[src/rtl/video_dac_gen.sv]
// Composite-video raster generator: line/frame counters, a pixel request pipe and a registered
// 4-bit DAC level. Define VIDEO_DAC_GEN_TEST_PATTERN_EN to replace pix_data_i with internal bars.
module video_dac_gen #(
  parameter int unsigned H_TOTAL  = 1024,
  parameter int unsigned H_SYNC   = 75,
  parameter int unsigned H_BACK   = 91,
  parameter int unsigned H_ACTIVE = 832,
  parameter int unsigned V_TOTAL  = 312,
  parameter int unsigned V_SYNC   = 3,
  parameter int unsigned V_START  = 40,
  parameter int unsigned V_ACTIVE = 256
) (
  input  logic       clk_i,
  input  logic       rst_ni,
  input  logic [1:0] pix_data_i,
  output logic       pix_req_o,
  output logic [9:0] pix_x_o,
  output logic [8:0] pix_y_o,
  output logic       frame_start_o,
  output logic [3:0] vdac_o
);

  localparam logic [9:0] HLast      = 10'(H_TOTAL - 1);
  localparam logic [9:0] HSyncEnd   = 10'(H_SYNC);
  localparam logic [9:0] HActStart  = 10'(H_SYNC + H_BACK);
  localparam logic [9:0] HActEnd    = 10'(H_SYNC + H_BACK + H_ACTIVE);
  localparam logic [9:0] HVsyncEnd  = 10'(H_TOTAL - H_SYNC);
  localparam logic [8:0] VLast      = 9'(V_TOTAL - 1);
  localparam logic [8:0] VSyncEnd   = 9'(V_SYNC);
  localparam logic [8:0] VActStart  = 9'(V_START);
  localparam logic [8:0] VActEnd    = 9'(V_START + V_ACTIVE);

  localparam logic [3:0] LvlSync    = 4'd0;
  localparam logic [3:0] LvlBlank   = 4'd4;

  typedef enum logic [1:0] {ClsSync, ClsBlank, ClsPixel} cls_e;

  logic [9:0] h_cnt_q, h_cnt_d;
  logic [8:0] v_cnt_q, v_cnt_d;
  cls_e       cls0;
  cls_e       cls1_q;
  logic [9:0] pix_x_q, pix_x_d;
  logic [8:0] pix_y_q, pix_y_d;
  logic       frame_start_q, frame_start_d;
  logic [1:0] pix_code;
  logic [3:0] vdac_q, vdac_d;

  // Raster counters
  always_comb begin
    h_cnt_d = h_cnt_q + 10'd1;
    v_cnt_d = v_cnt_q;
    if (h_cnt_q == HLast) begin
      h_cnt_d = '0;
      v_cnt_d = (v_cnt_q == VLast) ? '0 : v_cnt_q + 9'd1;
    end
  end

  always_ff @(posedge clk_i or negedge rst_ni) begin
    if (!rst_ni) begin
      h_cnt_q <= '0;
      v_cnt_q <= '0;
    end else begin
      h_cnt_q <= h_cnt_d;
      v_cnt_q <= v_cnt_d;
    end
  end

  // Stage 0: classify the current counter position. Vsync lines use broad (inverted) sync.
  always_comb begin
    cls0 = ClsBlank;
    if (v_cnt_q < VSyncEnd) begin
      if (h_cnt_q < HVsyncEnd) cls0 = ClsSync;
    end else if (h_cnt_q < HSyncEnd) begin
      cls0 = ClsSync;
    end else if ((h_cnt_q >= HActStart) && (h_cnt_q < HActEnd) &&
                 (v_cnt_q >= VActStart) && (v_cnt_q < VActEnd)) begin
      cls0 = ClsPixel;
    end
  end

  // Stage 1: request and coordinates; coordinates hold between requests
  always_comb begin
    pix_x_d       = pix_x_q;
    pix_y_d       = pix_y_q;
    frame_start_d = (h_cnt_q == '0) && (v_cnt_q == '0);
    if (cls0 == ClsPixel) begin
      pix_x_d = h_cnt_q - HActStart;
      pix_y_d = v_cnt_q - VActStart;
    end
  end

  always_ff @(posedge clk_i or negedge rst_ni) begin
    if (!rst_ni) begin
      cls1_q        <= ClsBlank;
      pix_x_q       <= '0;
      pix_y_q       <= '0;
      frame_start_q <= 1'b0;
    end else begin
      cls1_q        <= cls0;
      pix_x_q       <= pix_x_d;
      pix_y_q       <= pix_y_d;
      frame_start_q <= frame_start_d;
    end
  end

`ifdef VIDEO_DAC_GEN_TEST_PATTERN_EN
  localparam logic [9:0] Bar1 = 10'(H_ACTIVE / 4);
  localparam logic [9:0] Bar2 = 10'(H_ACTIVE / 2);
  localparam logic [9:0] Bar3 = 10'((3 * H_ACTIVE) / 4);

  logic unused_pix_data;
  assign unused_pix_data = ^pix_data_i;

  // Four equal-width vertical bars across the active line
  always_comb begin
    if (pix_x_q < Bar1) begin
      pix_code = 2'd0;
    end else if (pix_x_q < Bar2) begin
      pix_code = 2'd1;
    end else if (pix_x_q < Bar3) begin
      pix_code = 2'd2;
    end else begin
      pix_code = 2'd3;
    end
  end

  assign pix_req_o = 1'b0;
`else
  assign pix_code  = pix_data_i;
  assign pix_req_o = (cls1_q == ClsPixel);
`endif

  // Stage 2: DAC level; pix_code only matters when stage 1 held a pixel
  always_comb begin
    vdac_d = LvlBlank;
    unique case (cls1_q)
      ClsSync:  vdac_d = LvlSync;
      ClsPixel: begin
        unique case (pix_code)
          2'd0:    vdac_d = 4'd5;
          2'd1:    vdac_d = 4'd8;
          2'd2:    vdac_d = 4'd11;
          default: vdac_d = 4'd15;
        endcase
      end
      default:  vdac_d = LvlBlank;
    endcase
  end

  always_ff @(posedge clk_i or negedge rst_ni) begin
    if (!rst_ni) begin
      vdac_q <= LvlBlank;
    end else begin
      vdac_q <= vdac_d;
    end
  end

  assign pix_x_o       = pix_x_q;
  assign pix_y_o       = pix_y_q;
  assign frame_start_o = frame_start_q;
  assign vdac_o        = vdac_q;

endmodule
[config.mk]
export PLATFORM = ihp-sg13g2
export DESIGN_NAME = video_dac_gen
export DESIGN_NICKNAME = d
export VERILOG_FILES = /design/src/rtl/video_dac_gen.sv
export SDC_FILE = /design/constraint.sdc
export NUM_CORES = 1
export LEC_CHECK = 0
export BUFFER_PORTS_ARGS = -buffer_cell sg13g2_buf_2
export CORE_AREA = 24 24 140 143
export CTS_CLUSTER_SIZE = 6
export DETAILED_ROUTE_END_ITERATION = 10
export DIE_AREA = 0 0 164 167
export GPL_TIMING_DRIVEN = 0
export PLACE_DENSITY = 0.53
export SYNTH_ARGS = -nofsm -noshare
export SYNTH_HDL_FRONTEND = slang
export SYNTH_SLANG_ARGS = --single-unit
[constraint.sdc]
create_clock -name clk_i -period 3.5 [get_ports clk_i]
set_input_delay 0.35 -clock clk_i [delete_from_list [all_inputs] [get_ports clk_i]]
set_output_delay 0.35 -clock clk_i [all_outputs]
set_load 0.02 [all_outputs]
# After elaboration in Yosys (flattened, before gate mapping)
# Index checks and enable logic that the tools add are counted.
[word_totals]
regBits = 45
word_cells = 40
[classes]
add_sub_neg = 4
magnitude_cmp = 7
n_eq_ne = 6
n_mux = 8
n_reduce_logical = 8
[ops]
columns = ["op", "count"]
rows = [
  ["$lt 10x10->1 const B", 2],
  ["$pmux 4 s3", 1],
  ["$add 10x1->10 const B", 1],
  ["$eq 10x10->1 const B", 1],
  ["$ge 10x8->1 const B", 1],
  ["$logic_not 10->1", 1],
  ["$lt 10x7->1 const B", 1],
  ["$mux 10", 1],
  ["$sub 10x8->10 const B", 1],
  ["$add 9x1->9 const B", 1],
  ["$eq 9x9->1 const B", 1],
  ["$ge 9x6->1 const B", 1],
  ["$logic_not 9->1", 1],
  ["$lt 9x2->1 const B", 1],
  ["$lt 9x9->1 const B", 1],
  ["$mux 9", 1],
  ["$sub 9x6->9 const B", 1],
  ["$pmux 4 s2", 1],
  ["$eq 2x2->1 const B", 3],
  ["$mux 2", 3],
  ["$logic_and 1x1->1", 4],
  ["$logic_not 2->1", 2],
  ["$eq 2x1->1 const B", 1],
  ["$mux 1", 1],
]

# Longest topological paths before layout
# Gate-level depths: netlist of run 1.
[logic_depth]
ltp_word = 8
ltp_mapped = 7
depth_no_buf = 5

# Worst setup path after synthesis of run 1
# Ideal clock, no wire load.
[synth_path]
path_kind = "register to register"
from = "register h_cnt_q[1]"
to = "register v_cnt_q[7]"
setup_ns = 0.123
t_arrival_ns = 1.113
required_time_ns = 3.377
setup_slack_ns = 2.264
path_stages_with_launch = 7
path_buffers = 1
period_less_slack_ns = 1.236
path_cell_list = "dfrbpq_1 buf_16 and4_2 nand4_1 nor2_2 nand4_1 xnor2_1"
[synth_between]
elab_chain_cells = 1
[synth_lines]
columns = ["element", "line_no", "source"]
rows = [
  ["start: declaration", "38", "logic [9:0] h_cnt_q, h_cnt_d;"],
  ["start signal: assignment", "63", "h_cnt_q <= h_cnt_d;"],
  ["$eq 10x10->1", "52", "if (h_cnt_q == HLast) begin"],
  ["end signal: assignment", "64", "v_cnt_q <= v_cnt_d;"],
  ["end: declaration", "39", "logic [8:0] v_cnt_q, v_cnt_d;"],
]
# No other way between the ends.
# A chain may end at the register's enable or synchronous reset.

# Worst setup path after layout of run 1
[layout_path]
from = "register v_cnt_q[4]"
to = "register pix_y_q[5] (netlist: pix_y_o[5])"
[layout_between]
elab_chain_cells = 7
[layout_lines]
columns = ["element", "line_no", "source"]
rows = [
  ["$ge 9x6->1", "76", "(v_cnt_q >= VActStart) && (v_cnt_q < VActEnd)) begin"],
  ["$logic_and 1x1->1", "75", "end else if ((h_cnt_q >= HActStart) && (h_cnt_q < HActEnd) &&"],
  ["$logic_and 1x1->1", "76", ""],
  ["$mux 2", "75", ""],
  ["$mux 2", "73", "end else if (h_cnt_q < HSyncEnd) begin"],
  ["$mux 2", "71", "if (v_cnt_q < VSyncEnd) begin"],
  ["$eq 2x2->1", "86", "if (cls0 == ClsPixel) begin"],
  ["end signal: assignment", "101", "pix_y_q <= pix_y_d;"],
  ["end: declaration", "43", "logic [8:0] pix_y_q, pix_y_d;"],
]
# Parallel ways exist; a longest one is shown, timed or not.

==> impl_metrics.yaml, run 1 <==
place:
  io_buffers: 28
  hpwl_mm: 4.766
  placed_area_um2: 4324
  gp_congestion: 0.4592
sta:
  drv_fanout: 0
  report.final.hold_viol_count: 0
  rsz0062_at_grt: "false"
  max_slew_margin_pct: 87.74
  setup_violations: 0
  tns_ns: 0
  tightest_slew_ns: 0.3073
  finalCritPeriodShare_pct: 50.42
  fin_worst_skew_ns: 0.006986
  finalMaxSlewViolations: 0
  layout_min_cycle_time_ns: 1.765
  timing.fmax_mhz: 566.7
cts:
  hold_buffers: 0
  clk_pin_slew_ns: 0.05
  cts_tree: "built"
  cts_made_buffers: 9
  h-tree-depth: 3
  cts_resized: 0
  cts_root_buffer: "buf_4"
  clockBufferDepth: 2
  cts_sinks: 45
  insertion_delay_ns: 0.23
  cts_setup_buffers: 0
final_layout:
  num_antenna_cells: 0
  fin_area_um2: 4471
  nNetsFinal: 258
  final_layout_size_suffix_gt1_share_pct: 19.22
  syn_to_final_growth_pct: 13.08
pwr:
  peakVddDrop_v: 0.002420
  power.density_nw_per_um2: 203.6
  p_leak_nw: 557.2
critical_path:
  crit_start: "v_cnt_q[4]"
  cp.required_ns: 3.61
  crit_chain: "buf_8, buf_1, o21ai_1, nand2_1, xor2_1, nand3_1, buf_4, buf_1, mux2_1"
  crit_path_start_kind: "flip-flop"
  critical_path_arrival_ns: 1.88
  end_kind: "flip-flop"
  critPathMaxStageDelay_ns: 0.26
  r2r_cells: 9
  slowest_stage: "o21ai_1"
  crit_cells: 9
  critPathMaxFanout: 8
  critPathKind: "flip-flop to flip-flop"
  r2r_end: "pix_y_o[5]"
  path_buf_inv: 4
  crit_end: "pix_y_o[5]"
  rrSetupSlack_ns: 1.74
  crit_path_frequent_cell: "buf_1"
  reg2reg_from: "v_cnt_q[4]"
  cp_top_family: "buffers and inverters"
grt:
  grt_max_degree: 9
  antenna_found_initial: 0
  grt_overflow: 0
  grt_pass1_wl_mm: 10.30
  grt_pass1_vias: 1684
  grt_usage_pct: 3.374
run:
  max_cap_viol_count: 0
synth:
  synth_cells: 199
  ys_seq_area_share_pct: 55.76
  yosysWarnings: 1
  synth_area_um2: 3954
  synth_seq_cells: 45
  synth_fp_nets: 203
  syn_area_per_cell_um2: 19.87
  synth_cell_types: 31
floorplan:
  rows: 30
  die_x_um: 164
  start_util_pct: 30.14
  die-area_um2: 27390
  die_h_um: 167
  core_um2: 13120
  pin_count: 29
  nWellTaps: 0
routing:
  drtAntennaViolNets: 0
  dr.pass1.iters: 4
  viasPerCell: 6.090
  wl_mm: 6.497
  route.vias.total: 1553
  drt_iter0_drc: 89
  post-route-drc-count: 0
  wl_per_cell_um: 25.48
hold_path:
  worstHoldPathType: "primary input to flip-flop"
  hold_depth: 2
status:
  run_status: "completed"
==> final cells by class <==
cell class                      count  area [µm²]
Multi-Input combinational cell    131        1506
Sequential cell                    45        2205
Fill cell                         870        8647
Inverter                           14       76.20
Timing Repair Buffer               44       370.1
Clock buffer                        9       130.6
Clock inverter                      3       16.33
Buffer                              9       166.9
==> power by group <==
part           switching (mW)  total, mW  internal (mW)
Combinational         0.00803     0.0105        0.00247
Sequential                  0      0.685          0.685
Clock                   0.117      0.215         0.0972
==> kinds of logic after synthesis <==
group	after synthesis	synth area share, %
AO/OA/AOI/OAI	27	6.837
flip-flops	45	55.76
multiplexers	16	7.343
XOR/XNOR	23	8.444
AND/OR/NAND/NOR	65	15.47
buffers and inverters	23	6.150
==> per-stage QoR <==
step	hold WS (ns)	worst slack, ns	power, mW	std cells	utilization [%]
after CTS	0.2599	1.678	0.9190	255	34.08
after global placement	0.2571	2.060	0.7030	227	32.07
after global routing	0.2595	1.510	0.9366	255	34.08
final	0.2701	1.735	0.9104	255	34.08
after detailed placement	0.2589	1.709	0.7049	243	32.96
after floorplan	0.2457	2.264	0.6954	199	-
==> layer usage <==
layer / GRT usage (%) / vias to the layer above / wire length [µm]
Metal5: 0 / - / 0
Metal2: 7.512 / 714 / 3054
Metal3: 6.095 / 15 / 3391
Metal1: - / 824 / -
Metal4: 0 / 0 / 51
==> state kept, by name (all words and copies together), names as in the netlist <==
register and count:
h_cnt_q 10, vdac_o 4, pix_x_o 10, cls1_q 2
pix_y_o 9, v_cnt_q 9, frame_start_o 1
==> cell usage after synthesis (all sizes together) <==
library cell / instances / share of area [%]
and2: 12 / 2.8
and4: 5 / 1.9
a21o: 2 / 0.64
inv: 14 / 1.9
dfrbpq: 45 / 56
nor2b: 1 / 0.23
nand4: 4 / 1.1
and3: 1 / 0.32
buf: 9 / 4.2
nand2b: 3 / 0.69
nand3b: 1 / 0.32
nand2: 16 / 2.9
a22oi: 1 / 0.27
o21ai: 12 / 2.8
a221oi: 1 / 0.37
xor2: 7 / 2.6
xnor2: 16 / 5.9
nor4: 3 / 0.83
or4: 1 / 0.37
nor2: 8 / 1.6
mux2: 16 / 7.3
or3: 2 / 0.64
nand3: 8 / 1.8
a21oi: 11 / 2.8
==> worst min-delay path by stage <==
| stage | end | startpoint |
|---|---|---|
| global route | vdac_o[0] | pix_data_i[0] |
| CTS | vdac_o[0] | pix_data_i[0] |
| global placement | vdac_o[2] | cls1_q[1] |
| floorplan | vdac_o[2] | cls1_q[0] |
| finish | vdac_o[0] | pix_data_i[0] |
| detailed placement | vdac_o[2] | cls1_q[1] |
==> cell usage in the layout, fill, tap and decap left out <==
cell and count:
and2_1 12, or4_1 1, a21o_1 2, o21ai_1 12, dfrbpq_1 45, a22oi_1 1, and4_1 4, nand2_1 16
nand2b_1 3, nor4_1 3, buf_4 13, nand4_1 4, a221oi_1 1, nand3_1 8, nand3b_1 1, or3_1 2
buf_2 29, and4_2 1, buf_16 1, inv_1 17, a21oi_1 9, xor2_1 7, xnor2_1 16, mux2_1 16
nor2_1 7, and3_1 1, nor2b_1 1, buf_1 17, nor2_2 1, a21oi_2 2, buf_8 2
(Power assumes the default switching activity.)
==> run 2, diff against run 1 <==
PLACE_DENSITY = 0.55   (was 0.53)
clock period = 1.6 ns   (was 3.5 ns; I/O delays follow)
==> run 2 against run 1 <==
Combinational power rose by 120%. Routed wire length down 1.9%. Non-clock buffer count grew 11. Register-to-register slack worse by 1.6 ns. Via count fell by 0.45%. Clock power up 110%. Global-route usage down 0.11 points. Critical path depth rose by 1. Cell area is 2.2% higher. Hold slack lost 0.18 ns. Largest cell class unchanged. Highest routed layer unchanged.
==> impl_metrics.yaml, run 2 (synthesis results as in run 1) <==
floorplan:
  core_um2: 13120
  rows: 30
  pin_count: 29
  nWellTaps: 0
  die_h_um: 167
  die-area_um2: 27390
  start_util_pct: 30.14
  die_x_um: 164
critical_path:
  crit_path_start_kind: "flip-flop"
  critPathMaxFanout: 8
  critPathMaxStageDelay_ns: 0.19
  crit_path_frequent_cell: "buf_4"
  cp.required_ns: 1.72
  slowest_stage: "dfrbpq_1"
  critPathKind: "flip-flop to flip-flop"
  critical_path_arrival_ns: 1.58
  cp_top_family: "buffers and inverters"
  end_kind: "flip-flop"
  crit_chain: "buf_8, buf_1, o21ai_1, nand2_1, xor2_1, nand3_1, buf_4, buf_4, buf_2, mux2_1"
  path_buf_inv: 5
final_layout:
  final_layout_size_suffix_gt1_share_pct: 20.30
  fin_area_um2: 4570
  layout_common_cells: "dfrbpq_1, buf_2, buf_1, inv_1"
  final_common_cell: "dfrbpq_1"
  nNetsFinal: 269
  utilization_pct: 34.84
  num_antenna_cells: 0
  syn_to_final_growth_pct: 15.60
  n_fill_cell: 863
  final_cells: 266
routing:
  drt_iter0_drc: 93
  wl_per_cell_um: 23.96
  drtAntennaViolNets: 0
  dr.pass1.iters: 4
  wl_metal3_mm: 3.194
  route.vias.total: 1546
  viasPerCell: 5.812
  wl_metal4_um: 76
  post-route-drc-count: 0
  metal2_length_mm: 3.103
  wl_mm: 6.374
hold_path:
  worstHoldPathType: "primary input to flip-flop"
sta:
  layout_min_cycle_time_ns: 1.469
  finalMaxSlewViolations: 0
  setup_violations: 0
  finalCritPeriodShare_pct: 91.80
  fin_worst_skew_ns: 0.005985
  report.final.hold_viol_count: 0
  rsz0062_at_grt: "false"
  tns_ns: 0
  drv_fanout: 0
  tightest_slew_ns: 0.2894
  timing.fmax_mhz: 680.8
  max_slew_margin_pct: 88.46
  setup_slack_ns: 0.1312
cts:
  clk_pin_slew_ns: 0.04
  cts_made_buffers: 9
  cts_root_buffer: "buf_4"
  clockBufferDepth: 2
  cts_sinks: 45
  hold_buffers: 0
  h-tree-depth: 3
  cts_tree: "built"
  insertion_delay_ns: 0.23
place:
  placedCellCount: 244
  io_buffers: 28
  placed_area_um2: 4331
  pre_cts_ws_ns: -0.1725
  gp_congestion: 0.4599
  hpwl_mm: 4.839
grt:
  grt_pass1_vias: 1653
  grt_pass1_wl_mm: 10.05
  grt_max_degree: 9
  grt_usage_pct: 3.266
  antenna_found_initial: 0
  grt_overflow: 0
pwr:
  p_leak_nw: 551.8
  power.density_nw_per_um2: 432.9
  peakVddDrop_v: 0.006856
status:
  run_status: "completed"
run:
  max_cap_viol_count: 0
==> run 2: path summary, 6_finish.rpt <==
kind | from | endpoint | slack (ns) | depth (start not counted)
worst max-delay path | v_cnt_q[4] | pix_y_o[7] | 0.13 | 10
worst min-delay path | pix_data_i[0] | vdac_o[0] | 0.09 | 2
worst max register to register | v_cnt_q[4] | pix_y_o[7] | 0.13 | 10
worst min register to register | cls1_q[1] | vdac_o[2] | 0.27 | 1
max in group asynchronous | rst_ni | pix_x_o[6] | 0.82 | 4
min in group asynchronous | rst_ni | v_cnt_q[8] | 0.22 | 2
==> run 2: cell type report <==
class                           count  area (µm²)  share of cell area [%]
Clock buffer                        9       130.6                   2.858
Timing Repair Buffer               55       469.9                   10.28
Clock inverter                      3       16.33                  0.3573
Buffer                              9       166.9                   3.652
Multi-Input combinational cell    131        1506                   32.95
Inverter                           14       76.20                   1.667
Sequential cell                    45        2205                   48.23
==> run 2: where the power goes <==
group	internal, mW	switching [mW]
logic	0.00579	0.0175
clock network	0.212	0.244
registers	1.50	0
==> run 2: timing repair <==
action	4_1_cts	5_1_grt
gates cloned	0	0
setup buffers	3	7
pin swaps	3	3
resized for setup	2	3
endpoints found under the setup margin	17	19
==> run 2: stage by stage <==
step | hold WS [ns] | total power [mW]
floorplan | 0.2330 | 1.521
global placement | 0.2563 | 1.538
detailed placement | 0.2561 | 1.542
CTS | 0.06997 | 2.001
global route | 0.06950 | 2.043
finish | 0.08629 | 1.979
==> run 2: routing by layer <==
metal | GRT usage (%) | part of all wire [%] | up-vias
Metal3 | 5.889 | 50 | 14
Metal4 | 0 | 1.2 | 0
Metal1 | - | - | 843
Metal5 | 0 | 0 | -
Metal2 | 7.287 | 49 | 689
